**src/rtl/vram_arbiter_if.sv**
```systemverilog
`default_nettype none
// +----------------------------------------------------------------------------+
// | vram_arbiter_if : video / CPU / single-port RAM signal bundle               |
// | Revision        : 1.0                                                       |
// +----------------------------------------------------------------------------+
interface vram_arbiter_if;
  logic        vid_req;
  logic [12:0] vid_addr;
  logic [7:0]  vid_data;
  logic        vid_valid;
  logic        vid_miss;

  logic        cpu_req;
  logic        cpu_we;
  logic [12:0] cpu_addr;
  logic [7:0]  cpu_wdata;
  logic [7:0]  cpu_rdata;
  logic        cpu_ack;
  logic        cpu_wait;

  logic [12:0] ram_addr;
  logic        ram_we;
  logic [7:0]  ram_wdata;
  logic [7:0]  ram_rdata;

  modport slave (
    input  vid_req, vid_addr, cpu_req, cpu_we, cpu_addr, cpu_wdata, ram_rdata,
    output vid_data, vid_valid, vid_miss, cpu_rdata, cpu_ack, cpu_wait,
           ram_addr, ram_we, ram_wdata
  );

  modport master (
    output vid_req, vid_addr, cpu_req, cpu_we, cpu_addr, cpu_wdata, ram_rdata,
    input  vid_data, vid_valid, vid_miss, cpu_rdata, cpu_ack, cpu_wait,
           ram_addr, ram_we, ram_wdata
  );
endinterface
`default_nettype wire

```
**src/rtl/vram_arbiter.sv**
```systemverilog
`default_nettype none
// +----------------------------------------------------------------------------+
// | vram_arbiter : shares one single-port VRAM between video fetch and CPU;     |
// |                video has priority, CPU is forced in after MAX_WAIT cycles.  |
// | Revision     : 1.0                                                          |
// +----------------------------------------------------------------------------+
module vram_arbiter #(
  parameter int MAX_WAIT = 15
) (
  input  logic          clk,
  input  logic          reset,
  vram_arbiter_if.slave bus
);

  localparam int c_CNT_W = ($clog2(MAX_WAIT + 1) < 4) ? 4 : $clog2(MAX_WAIT + 1);
  localparam logic [c_CNT_W-1:0] c_MAX = c_CNT_W'(MAX_WAIT);

  localparam logic [1:0] c_IDLE   = 2'd0;
  localparam logic [1:0] c_PEND   = 2'd1;
  localparam logic [1:0] c_ACCESS = 2'd2;
  localparam logic [1:0] c_ACK    = 2'd3;

  logic [1:0]         r_state;
  logic [1:0]         w_state_nxt;
  logic [c_CNT_W-1:0] r_wait_cnt;
  logic [12:0]        r_addr;
  logic               r_we;
  logic [7:0]         r_wdata;
  logic               r_vid_slot;
  logic               r_vid_valid;
  logic               r_vid_miss;
  logic [7:0]         r_vid_data;
  logic [7:0]         r_cpu_rdata;
  logic               w_in_access;

  assign w_in_access = (r_state == c_ACCESS);

  always_comb begin
    w_state_nxt = r_state;
    case (r_state)
      c_IDLE:   if (bus.cpu_req) w_state_nxt = c_PEND;
      c_PEND:   if (!bus.vid_req || (r_wait_cnt == c_MAX)) w_state_nxt = c_ACCESS;
      c_ACCESS: w_state_nxt = c_ACK;
      c_ACK:    w_state_nxt = c_IDLE;
      default:  w_state_nxt = c_IDLE;
    endcase
  end

  always_ff @(posedge clk or negedge reset) begin
    if (!reset) begin
      r_state    <= c_IDLE;
      r_wait_cnt <= '0;
      r_addr     <= '0;
      r_we       <= 1'b0;
      r_wdata    <= '0;
    end else begin
      r_state <= w_state_nxt;
      if ((r_state == c_IDLE) && bus.cpu_req) begin
        r_addr     <= bus.cpu_addr;
        r_we       <= bus.cpu_we;
        r_wdata    <= bus.cpu_wdata;
        r_wait_cnt <= '0;
      end else if ((r_state == c_PEND) && (w_state_nxt == c_PEND) && (r_wait_cnt != '1)) begin
        r_wait_cnt <= r_wait_cnt + c_CNT_W'(1);
      end
    end
  end

  // Synchronous RAM: data for an address shows on ram_rdata one cycle later,
  // so both the video return and the CPU read capture one cycle after their slot.
  always_ff @(posedge clk or negedge reset) begin
    if (!reset) begin
      r_vid_slot  <= 1'b0;
      r_vid_valid <= 1'b0;
      r_vid_miss  <= 1'b0;
      r_vid_data  <= '0;
      r_cpu_rdata <= '0;
    end else begin
      r_vid_slot  <= bus.vid_req && !w_in_access;
      r_vid_valid <= r_vid_slot;
      r_vid_miss  <= bus.vid_req && w_in_access;
      if (r_vid_slot) r_vid_data <= bus.ram_rdata;
      if ((r_state == c_ACK) && !r_we) r_cpu_rdata <= bus.ram_rdata;
    end
  end

  assign bus.ram_addr  = w_in_access ? r_addr : bus.vid_addr;
  assign bus.ram_we    = w_in_access && r_we;
  assign bus.ram_wdata = r_wdata;

  assign bus.vid_data  = r_vid_data;
  assign bus.vid_valid = r_vid_valid;
  assign bus.vid_miss  = r_vid_miss;
  assign bus.cpu_rdata = r_cpu_rdata;
  assign bus.cpu_ack   = (r_state == c_ACK);
  assign bus.cpu_wait  = bus.cpu_req && !bus.cpu_ack;

endmodule
`default_nettype wire

```
**src/flat_wrapper.sv**
```systemverilog
// flat-port wrapper written by rule: the top's interface ports become plain ports
module vram_arbiter_flat 
#(
  parameter int MAX_WAIT = 15
)
  (clk, reset, bus_vid_req, bus_vid_addr, bus_cpu_req, bus_cpu_we, bus_cpu_addr, bus_cpu_wdata, bus_ram_rdata, bus_vid_data, bus_vid_valid, bus_vid_miss, bus_cpu_rdata, bus_cpu_ack, bus_cpu_wait, bus_ram_addr, bus_ram_we, bus_ram_wdata);
  vram_arbiter_if bus_i ();
  input  logic clk;
  input  logic reset;
  input wire logic [$bits(bus_i.vid_req)-1:0] bus_vid_req;
  input wire logic [$bits(bus_i.vid_addr)-1:0] bus_vid_addr;
  input wire logic [$bits(bus_i.cpu_req)-1:0] bus_cpu_req;
  input wire logic [$bits(bus_i.cpu_we)-1:0] bus_cpu_we;
  input wire logic [$bits(bus_i.cpu_addr)-1:0] bus_cpu_addr;
  input wire logic [$bits(bus_i.cpu_wdata)-1:0] bus_cpu_wdata;
  input wire logic [$bits(bus_i.ram_rdata)-1:0] bus_ram_rdata;
  output wire logic [$bits(bus_i.vid_data)-1:0] bus_vid_data;
  output wire logic [$bits(bus_i.vid_valid)-1:0] bus_vid_valid;
  output wire logic [$bits(bus_i.vid_miss)-1:0] bus_vid_miss;
  output wire logic [$bits(bus_i.cpu_rdata)-1:0] bus_cpu_rdata;
  output wire logic [$bits(bus_i.cpu_ack)-1:0] bus_cpu_ack;
  output wire logic [$bits(bus_i.cpu_wait)-1:0] bus_cpu_wait;
  output wire logic [$bits(bus_i.ram_addr)-1:0] bus_ram_addr;
  output wire logic [$bits(bus_i.ram_we)-1:0] bus_ram_we;
  output wire logic [$bits(bus_i.ram_wdata)-1:0] bus_ram_wdata;
  assign bus_i.vid_req = bus_vid_req;
  assign bus_i.vid_addr = bus_vid_addr;
  assign bus_i.cpu_req = bus_cpu_req;
  assign bus_i.cpu_we = bus_cpu_we;
  assign bus_i.cpu_addr = bus_cpu_addr;
  assign bus_i.cpu_wdata = bus_cpu_wdata;
  assign bus_i.ram_rdata = bus_ram_rdata;
  assign bus_vid_data = bus_i.vid_data;
  assign bus_vid_valid = bus_i.vid_valid;
  assign bus_vid_miss = bus_i.vid_miss;
  assign bus_cpu_rdata = bus_i.cpu_rdata;
  assign bus_cpu_ack = bus_i.cpu_ack;
  assign bus_cpu_wait = bus_i.cpu_wait;
  assign bus_ram_addr = bus_i.ram_addr;
  assign bus_ram_we = bus_i.ram_we;
  assign bus_ram_wdata = bus_i.ram_wdata;
  vram_arbiter #(.MAX_WAIT(MAX_WAIT)) u_core (.clk(clk), .reset(reset), .bus(bus_i));
endmodule
```
**config.mk**
```make
export PLATFORM = asap7
export DESIGN_NAME = vram_arbiter_flat
export DESIGN_NICKNAME = d
export VERILOG_FILES = /design/src/rtl/vram_arbiter_if.sv /design/src/rtl/vram_arbiter.sv /design/src/flat_wrapper.sv
export SDC_FILE = /design/constraint.sdc
export NUM_CORES = 1
export LEC_CHECK = 0
export ABC_AREA = 1
export BUFFER_PORTS_ARGS = -buffer_cell BUFx2_ASAP7_75t_R
export CAP_MARGIN = 40
export CORE_MARGIN = 1.2
export CORE_UTILIZATION = 53
export CORNER = BC
export CTS_BUF_LIST = BUFx4_ASAP7_75t_R BUFx8_ASAP7_75t_R
export CTS_CLUSTER_SIZE = 10
export DETAILED_ROUTE_END_ITERATION = 7
export PLACE_DENSITY = 0.83
export SYNTH_ARGS = -nofsm -noshare
export SYNTH_HDL_FRONTEND = slang
export SYNTH_SLANG_ARGS = --single-unit
```
**constraint.sdc**
```tcl
# times in ps, capacitances in fF
create_clock -name clk -period 191 [get_ports clk]
set_clock_uncertainty 5 [all_clocks]
set_input_delay 19.1 -clock clk [delete_from_list [all_inputs] [get_ports clk]]
set_output_delay 19.1 -clock clk [all_outputs]
set_load 0.5 [all_outputs]
```
==> results of run 1 <==
==> synth_stat cells <==
library cell	instances	share of area
INVx1	49	0.062
DFFASRHQNx1	47	0.52
AND3x1	37	0.094
AO21x1	30	0.076
AO21x2	22	0.065
NOR2x1	22	0.056
BUFx2	5	0.011
BUFx6f	4	0.017
BUFx3	3	0.0076
NOR2x2	3	0.013
OAI21x1	3	0.010
AND2x2	2	0.0051
AND2x4	2	0.0085
AOI21x1	2	0.0068
INVx2	2	0.0034
NAND2x1	2	0.0051
NAND2x2	2	0.0085
NAND3x1	2	0.0093
AO31x2	1	0.0068
BUFx12f	1	0.0076
INVx3	1	0.0021
OA21x2	1	0.0030
TIEHIx1	1	0.0013
XOR2x2	1	0.0047
==> layout by cell type, fill, tap and decap left out, types with 6 or more instances in the layout <==
| cell | Yosys | layout |
|---|---|---|
| NOR2x1 | 22 | 22 |
| AO21x1 | 30 | 30 |
| INVx1 | 49 | 47 |
| BUFx3 | 3 | 22 |
| DFFASRHQNx1 | 47 | 47 |
| BUFx4 | 0 | 6 |
| TIEHIx1 | 1 | 47 |
| BUFx2 | 5 | 115 |
| AO21x2 | 22 | 22 |
| AND3x1 | 37 | 37 |
==> sequential cells by signal, indices dropped and copies added (netlist names) <==
signal,flops
u_core.bus.vid_valid,1
u_core.r_wait_cnt,4
u_core.r_addr,13
u_core.r_state,2
u_core.bus.ram_wdata,8
u_core.bus.cpu_rdata,8
u_core.r_vid_slot,1
u_core.r_we,1
u_core.bus.vid_miss,1
u_core.bus.vid_data,8
==> stage by stage <==
step	utilization	std cells	TNS (ps)
after floorplan	-	291	0
after global placement	0.695	428	0
after detailed placement	0.695	428	0
after CTS	0.768	485	-48.0
after global routing	0.778	488	-112
final	0.778	488	-24.6
==> layer usage <==
metal	vias to the layer above	global-route usage	part of all wire
M4	57	0.0270	0.13
M2	1474	0.183	0.31
M5	0	0.0440	0.079
M1	1088	-	-
M3	263	0.179	0.48
M6	0	0	0
M7	-	0	0
==> cell type report <==
cell class / count / area [sq um] / area share
clock buffer: 6 / 0.612 / 0.0126
clock inverter: 2 / 0.146 / 0.00299
inverter: 52 / 2.39 / 0.0491
multi-input combinational: 132 / 12.8 / 0.263
sequential: 47 / 17.8 / 0.366
tap: 58 / 1.69 / 0.0347
tie: 47 / 2.06 / 0.0422
timing repair buffer: 142 / 11.0 / 0.227
timing repair inverter: 2 / 0.131 / 0.00270
==> worst max-delay path, stage by stage, from the launching register on <==
cell	delay (ps)
DFFASRHQNx1	56
BUFx6f	24
AND3x1	16
AO21x1	15
BUFx2	13
==> cell families (layout without fill, tap and decap cells) <==
group,Yosys count,count (layout)
buffers and inverters,65,204
flip-flops,47,47
other,1,47
AND/OR/NAND/NOR,72,72
XOR/XNOR,1,1
AO/OA/AOI/OAI,59,59
==> worst min-delay path by stage <==
stage	from	to	slack, ps	cells after the start
after floorplan	reset	u_core.bus.cpu_rdata[0]	-3	0
after global placement	bus_ram_rdata[2]	u_core.bus.vid_data[2]	29	2
after detailed placement	bus_ram_rdata[5]	u_core.bus.vid_data[5]	29	2
after CTS	reset	u_core.r_addr[6]	0.5	1
after global routing	bus_cpu_addr[2]	u_core.r_addr[2]	2	4
final	reset	u_core.r_addr[5]	-0.9	1
==> power by group <==
part           switching [mW]  internal, mW
Combinational           0.460         0.515
Sequential             0.0886         0.574
Clock                   0.119        0.0804
==> what timing repair did <==
item	4_1_cts	5_1_grt
setup buffers	7	3
gates cloned	2	0
endpoints found under the hold margin	41	0
gates resized for setup	5	20
hold buffers	40	0
pin swaps	0	10
setup endpoints to repair	15	13
==> results.md, run 1 <==
* Overall power at 1.84 mW
* Number of DRC markers in iteration 0 at 102
* Pwr dens at 37700 mW/mm^2
* Final Hold Viols at 3
* Clock root cell: BUFx4
* Static leakage at 22.7 nW
* Largest family of logic cells by synthesized area: simple AND/OR/NAND/NOR gates
* Area Overhead vs Synth at 41.2%
* Period minus WS final at slightly below 200 ps
* Critical Path RT at 167 ps
* Crit path capture: bus_ram_addr[1]
* Via count at about 2.9k
* Sequential area share after synthesis at 0.517
* Kind of critical path: reg2out
* CTS tree: built
* R2r startpoint: u_core.r_state[0]
* Setup WS pre-CTS at ~18 ps
* Slew margin rel. at 0.530
* Yosys reg bits at 47
* I/O Buffers at 88
* FF-to-FF path depth at 5
* Synth Warn # at 1
* Num CTS Buffers at 5
* Hold Worst Slack at -0.885 ps
* Xor/xnor share of the synthesized area at 0.00465
* Fin crit share at 1.02
* Wire length on M4 at 99 microns
* Filler cell count at 312
* Vias in the first global route at around 2.8k
* Final Cell Area at 48.7 sq um
* First-pass GRT wire length at approximately 1300 microns
* DP HPWL at 537 microns
* Simple-gate share of the synthesized area at 0.199
* Post-synthesis adder-cell area fraction at 0
* Mapped Cells at 245
* Crit end category: output port
* Critical Path Start: u_core.r_state[0]
* Gr ovfl total at 0
* Clk sink count at 47
* H-tree levels at 2
* Worst-margin pin slew at 150 ps
* Overall routing resource usage at 0.0881
* HP Class: in2async
* Compound-Gate Fraction of Synth Area at 0.168
* Wire length on M2 at 248 microns
* Status: complete, but fails checks
* Largest net degree at the start of global routing at 48
* Failing checks: negative hold slack, negative setup slack
* Worst Path Max Fanout at 15
* Initial DRT Pass Iterations at 4
* Antenna Cells at 0
* Final WL at roughly 790 microns
* RSZ-0062 raised after global routing: yes
* Die ar. at 109 sq um
* Cell area after synthesis at 34.5 sq um
* Highest Clock Rate at 5.13 GHz
* Vias per inst at 5.91
* Die height at 10.5 microns
* Skew-Pair Late Insertion Delay at around 43 ps
* # nets final at 476
* Pins Over Slew Limit at 0
* R2r endpoint: u_core.r_wait_cnt[0]
* Die W at between 10 and 15 microns
* Final worst slack at -3.93 ps
* Worst-path clk slew at between 15 and 20 ps
* Std cell rows at 29
* Clock Path Buffers at 2
* R2R setup slack at -1 ps
* # setup viols final at 15
* Critical path data arrival time at between 150 and 200 ps
* DR WL M3 at 378 microns
* Share of post-route cells with drive strength above 1 at 0.444
* Syn avg cell area at 0.141 sq um
* WL per Instance at around 1.6 microns
* Placed cell areas at 43.5 sq um
* VDD IR max at 0.00915 V
* RD Place Congestion at 0.537
* Critical path launch point type: register
* CORE AREA at 62.6 sq um
* Initial Util at 0.551
* IO Count at 89
* Number of remaining DRC errors at 0
* Max-cap viol count at 0
* ANT nets after route at 0
* Yosys cell types at 24
(Power assumes the default switching activity.)
==> run 2: changes to the inputs <==
--- a/config.mk
+++ b/config.mk
@@ -5,16 +5,17 @@
 export SDC_FILE = /design/constraint.sdc
 export NUM_CORES = 1
 export LEC_CHECK = 0
-export ABC_AREA = 1
+export ABC_AREA = 0
 export BUFFER_PORTS_ARGS = -buffer_cell BUFx2_ASAP7_75t_R
 export CAP_MARGIN = 40
 export CORE_MARGIN = 1.2
-export CORE_UTILIZATION = 53
+export CORE_UTILIZATION = 52
 export CORNER = BC
 export CTS_BUF_LIST = BUFx4_ASAP7_75t_R BUFx8_ASAP7_75t_R
 export CTS_CLUSTER_SIZE = 10
 export DETAILED_ROUTE_END_ITERATION = 7
 export PLACE_DENSITY = 0.83
+export SKIP_CTS_REPAIR_TIMING = 1
 export SYNTH_ARGS = -nofsm -noshare
 export SYNTH_HDL_FRONTEND = slang
 export SYNTH_SLANG_ARGS = --single-unit
==> run 2 against run 1 <==
  * The run still ends with negative hold slack, negative setup slack unresolved
  * Die area down 3.0%
  * Worst hold slack worse by 3.0 ps
  * Global-route usage down 1.4 points
  * Power down 7.7%
  * Worst setup slack worse by 18 ps
  * Critical path depth up 1
  * Critical path type unchanged
  * First-iteration DRC count down 65%
  * Area after synthesis down 5.7%
==> results.md, run 2 <==
* Synth Flop Type: DFFASRHQNx1
* Worst-path clk slew at roughly 19 ps
* Synth top area share at 0.548
* Num CTS Buffers at 5
* Top cells by area in the synthesized netlist: DFFASRHQNx1, AO21x1, NOR2x1
* Cell area after synthesis at between 30 and 40 sq um
* Util after Layout at 0.796
* Overall routing resource usage at 0.0736
* Std cell rows at 28
* Commonest non-fill, non-tap cells in the layout: BUFx2, AO21x1, DFFASRHQNx1, TIEHIx1, NOR2x1
* Crit end category: output port
* RD Place Congestion at 0.543
* Die height at slightly above 10 microns
* Synth area leader: DFFASRHQNx1
* RSZ-0062 raised after global routing: yes
* # nets final at 457
* Vias in the first global route at 2277
* Antenna Cells at 0
* Initial DRT Pass Iterations at 4
* Final Hold Viols at 7
* Via count at 2591
* Top-count cell post-synth: AO21x1
* Hold Worst Slack at -3.90 ps
* Fin crit share at 1.12
* Commonest non-fill, non-tap cell in the layout: BUFx2
* First-pass GRT wire length at ~1000 microns
* Final WL at 716 microns
* Area Overhead vs Synth at 45.0%
* Clock Path Buffers at 2
* H-tree levels at 2
* HP Class: in2async
* Worst Path Max Fanout at 7
* Non-Filler Instances at 466
* Placed cells at 402
* VDD IR max at between 0.007 and 0.008 V
* Highest Clock Rate at 4.69 GHz
* Max-cap viol count at 0
* Vias per inst at 5.56
* Static leakage at 22.0 nW
* Die ar. at 106 sq um
* WL per Instance at 1.54 microns
* Syn avg cell area at 0.149 sq um
* Synth Warn # at 1
* Sequential area share after synthesis at 0.548
* Period minus WS final at roughly 210 ps
* Synth async-reset ratio at 1.00
* # setup viols final at 14
* Initial Util at 0.549
* Pins Over Slew Limit at 0
* Filler cell count at 269
* CTS tree: built
* IO Count at 89
* Kind of critical path: reg2out
* DP HPWL at 487 microns
* Synth cell count leaders: AO21x1, DFFASRHQNx1, NOR2x1
* Largest net degree at the start of global routing at 48
* Clock root cell: BUFx4
* CORE AREA at 59.2 sq um
* Skew-Pair Late Insertion Delay at 42 ps
* Setup WS pre-CTS at 21.3 ps
* Most flops, register: u_core.r_addr
* Die W at about 10 microns
* Status: complete, but fails checks
* Gr ovfl total at 0
* Pwr dens at 36000 mW/mm^2
* Critical path data arrival time at 189 ps
* Yosys reg bits at 47
* Slew margin rel. at 0.474
* Critical path launch point type: register
* Share of post-route cells with drive strength above 1 at 0.471
* ANT nets after route at 0
* Number of DRC markers in iteration 0 at 36
* Final worst slack at -22.2 ps
* Clk sink count at 47
* Max reg flops at 13
* Yosys cell types at 28
* Number of remaining DRC errors at 0
* Failing checks: negative hold slack, negative setup slack
* Critical Path RT at 167 ps
* I/O Buffers at between 80 and 90
* Mapped Cells at 218
* Worst-margin pin slew at ~170 ps
-- run 2: area by class of cell --
class,instances,area [sq um],share of cell area
flip-flops and latches,47,17.8,0.378
multi-input cells,127,12.1,0.258
repair buffers,149,11.3,0.239
tie cells,47,2.06,0.0436
well taps,56,1.63,0.0346
inverters,33,1.47,0.0312
clock buffers,6,0.685,0.0145
clock inverters,1,0.0583,0.00124
-- run 2: metal layers --
layer,GRT usage,routed length (microns)
M7,0,0
M6,0,0
M5,0.0328,40
M4,0.0461,88
M3,0.132,346
M2,0.153,240
-- run 2: report_power, final --
group	switching, mW	internal [mW]	total (mW)	leakage [nW]
registers	0.114	0.571	0.685	5.35
clock network	0.114	0.0884	0.202	0.565
logic	0.356	0.452	0.808	16.1
-- run 2: kinds of logic (layout without fill, tap and decap cells) --
family | count (synthesis) | count (layout) | synth area share
compound gates | 55 | 55 | 0.153
xor+xnor | 2 | 2 | 0.0103
buf+inv | 43 | 189 | 0.0785
flops | 47 | 47 | 0.548
other cells | 1 | 47 | 0.00135
simple gates | 70 | 70 | 0.208
-- run 2: worst max-delay path, stage by stage, from the launching register on --
cell and delay, ps:
DFFASRHQNx1 61, NAND2x2 23, BUFx12f 17, NOR2x1 10, AO21x1 17, BUFx2 13
-- run 2: stage by stage --
step                      total power, mW  TNS (ps)  cell area, sq um
after detailed placement             1.44         0              41.9
after global routing                 1.76      -353              47.1
final                                1.70      -257              47.1
after floorplan                      1.24         0              34.5
after CTS                            1.64      -302              42.6
after global placement               1.43         0              41.9
-- run 2: worst paths after layout --
path | startpoint | end | slack, ps | cells past startpoint
max | u_core.r_state[0] | bus_ram_addr[11] | -22 | 5
min | reset | u_core.bus.cpu_rdata[3] | -4 | 1
max reg2reg | u_core.r_state[1] | u_core.r_wait_cnt[3] | 14 | 5
min reg2reg | u_core.bus.ram_wdata[7] | u_core.bus.ram_wdata[7] | 43 | 2
max in group asynchronous | reset | u_core.bus.ram_wdata[3] | 148 | 1
min in group clk | bus_vid_req | u_core.r_vid_slot | 1 | 3
==> run 3: changes to the inputs <==
==> constraint.sdc (replaced) <==
# times in ps, capacitances in fF
create_clock -name clk -period 220 [get_ports clk]
set_clock_uncertainty 5 [all_clocks]
set_input_delay 22 -clock clk [delete_from_list [all_inputs] [get_ports clk]]
set_output_delay 22 -clock clk [all_outputs]
set_load 0.5 [all_outputs]
==> run 3 against run 2 <==
  * Sequential share of layout area up 0.26 points
  * Via count down 2.1%
  * Wire length fell by 5.0%
  * The run ends with negative hold slack unresolved
  * Critical path type unchanged
  * Sequential power fell by 13%
  * First-iteration DRC count decreased by 14%
  * Non-clock buffer count is 2 lower
  * Final cell count decreased by 0.21%
  * Utilization is 0.54 points lower
  * Worst hold slack improved by 0.66 ps
==> results.md, run 3 (same netlist as run 2, synthesis figures left out) <==
* Area Overhead vs Synth at 44.1%
* Crit path max-delay cell type: DFFASRHQNx1
* VDD IR max at 0.00679 V
* Crit path capture: bus_ram_addr[10]
* Overall routing resource usage at 0.0700
* Gr ovfl total at 0
* Largest net degree at the start of global routing at between 40 and 50
* Commonest non-fill, non-tap cells in the layout: BUFx2, AO21x1, DFFASRHQNx1, TIEHIx1, NOR2x1
* Most flops, register: u_core.r_addr
* Critical path data arrival time at between 150 and 200 ps
* Non-Filler Instances at 465
* CORE AREA at 59.2 sq um
* Kind of critical path: reg2out
* Via count at 2537
* Util after Layout at 0.791
* WL per Instance at 1.46 microns
* Number of DRC markers in iteration 0 at 31
* Static leakage at 21.6 nW
* Commonest non-fill, non-tap cell in the layout: BUFx2
* Status: complete, but fails checks
* RSZ-0062 raised after global routing: yes
* Worst-margin pin slew at about 160 ps
* Hold Worst Slack at -3.24 ps
* Max reg flops at 13
* Wire length on M4 at 79 microns
* Critical Path RT at 193 ps
* Final worst slack at ~5.7 ps
* Vias in the first global route at 2224
* Placed cells at 400
* Final Hold Viols at 3
* Slew margin rel. at 0.511
* Max-cap viol count at 0
* Num CTS Buffers at 5
* Failing checks: negative hold slack
* Clk sink count at 47
* HP Class: in2async
* RD Place Congestion at 0.532
* Vias per inst at 5.46
* FF-to-FF path depth at 4
* Top layer in use: M5
* ANT nets after route at 0
* Crit end category: output port
* R2R setup slack at 36 ps
* Antenna Cells at 0
* Setup WS pre-CTS at 36.0 ps
* Multi-input combinational cell area at 12.1 sq um
* Filler cell count at 293
* Pins Over Slew Limit at 0
* Worst Path Max Fanout at 14
* H-tree levels at 2
* Die W at 10.3 microns
* DP HPWL at ~470 microns
* Initial DRT Pass Iterations at 2
* Critical path launch point type: register
* Share of post-route cells with drive strength above 1 at 0.467
* # setup viols final at 0
* Fin crit share at 0.974
* # nets final at 455
* Critical Path Start: u_core.r_state[1]
* Die height at roughly 10 microns
* R2r endpoint: u_core.r_wait_cnt[3]
* Number of remaining DRC errors at 0
* IO Count at 89
* Pwr dens at 31100 mW/mm^2
* Die ar. at 106 sq um
* DR WL M3 at 315 microns
* Critical-path cell list: INVx3 -> NAND2x2 -> BUFx4 -> AO21x1 -> BUFx2
* Clock Path Buffers at 2
* Register Area at 17.8 sq um
* Clock root cell: BUFx4
* Skew-Pair Late Insertion Delay at 43 ps
* Final setup TNS at 0 ps
* Crit path largest cell delay at 56 ps
* Period minus WS final at roughly 210 ps
* Wire length on M2 at 246 microns
* CTS tree: built
* Initial Util at 0.549
* R2r startpoint: u_core.r_state[0]
* First-pass GRT wire length at around 1000 microns
* Std cell rows at 28
* Highest Clock Rate at 4.67 GHz
* I/O Buffers at 88
* Worst-path clk slew at around 19 ps
* Final WL at 680 microns
[run 3: final cells by class]
cell class / instances / share of cell area
clock buffers: 6 / 0.0131
inverters: 33 / 0.0315
well taps: 56 / 0.0349
tie cells: 47 / 0.0439
repair buffers: 147 / 0.235
clock inverters: 2 / 0.00311
multi-input cells: 127 / 0.258
flip-flops and latches: 47 / 0.381
[run 3: layer usage]
metal,up-vias,track usage
M5,0,0.0328
M4,44,0.0394
M1,1008,-
M3,180,0.123
M2,1305,0.151
M7,-,0
M6,0,0
[run 3: stage by stage]
| step | power, mW | area (sq um) |
|---|---|---|
| finish | 1.45 | 46.8 |
| global route | 1.51 | 46.8 |
| CTS | 1.41 | 42.5 |
| detailed placement | 1.24 | 41.7 |
| global placement | 1.23 | 41.7 |
| floorplan | 1.08 | 34.5 |
[run 3: critical path: cells and delay by family (launching register included)]
family / cells / cell delay, ps
AOI/OAI and AO/OA: 1 / 18
and+or+nand+nor: 1 / 11
DFF: 1 / 56
buffers and inverters: 3 / 57
[run 3: how the worst min path moves through the flow]
stage          cells past startpoint  slack [ps]             from                       to
2_1_floorplan                      0         0.1            reset  u_core.bus.cpu_rdata[0]
3_3_place_gp                       2          32  bus_cpu_addr[9]         u_core.r_addr[9]
3_5_place_dp                       2          32  bus_cpu_addr[6]         u_core.r_addr[6]
4_1_cts                            2         -16  bus_cpu_addr[6]         u_core.r_addr[6]
5_1_grt                            3        -0.1      bus_vid_req      u_core.bus.vid_miss
6_report                           1          -3            reset   u_core.bus.vid_data[2]
[run 3: report_power, final]
part           switching [mW]  internal [mW]  total [mW]
logic                   0.302          0.384       0.686
registers              0.0993          0.496       0.595
clock network           0.103         0.0703       0.173
total                   0.504          0.950        1.45
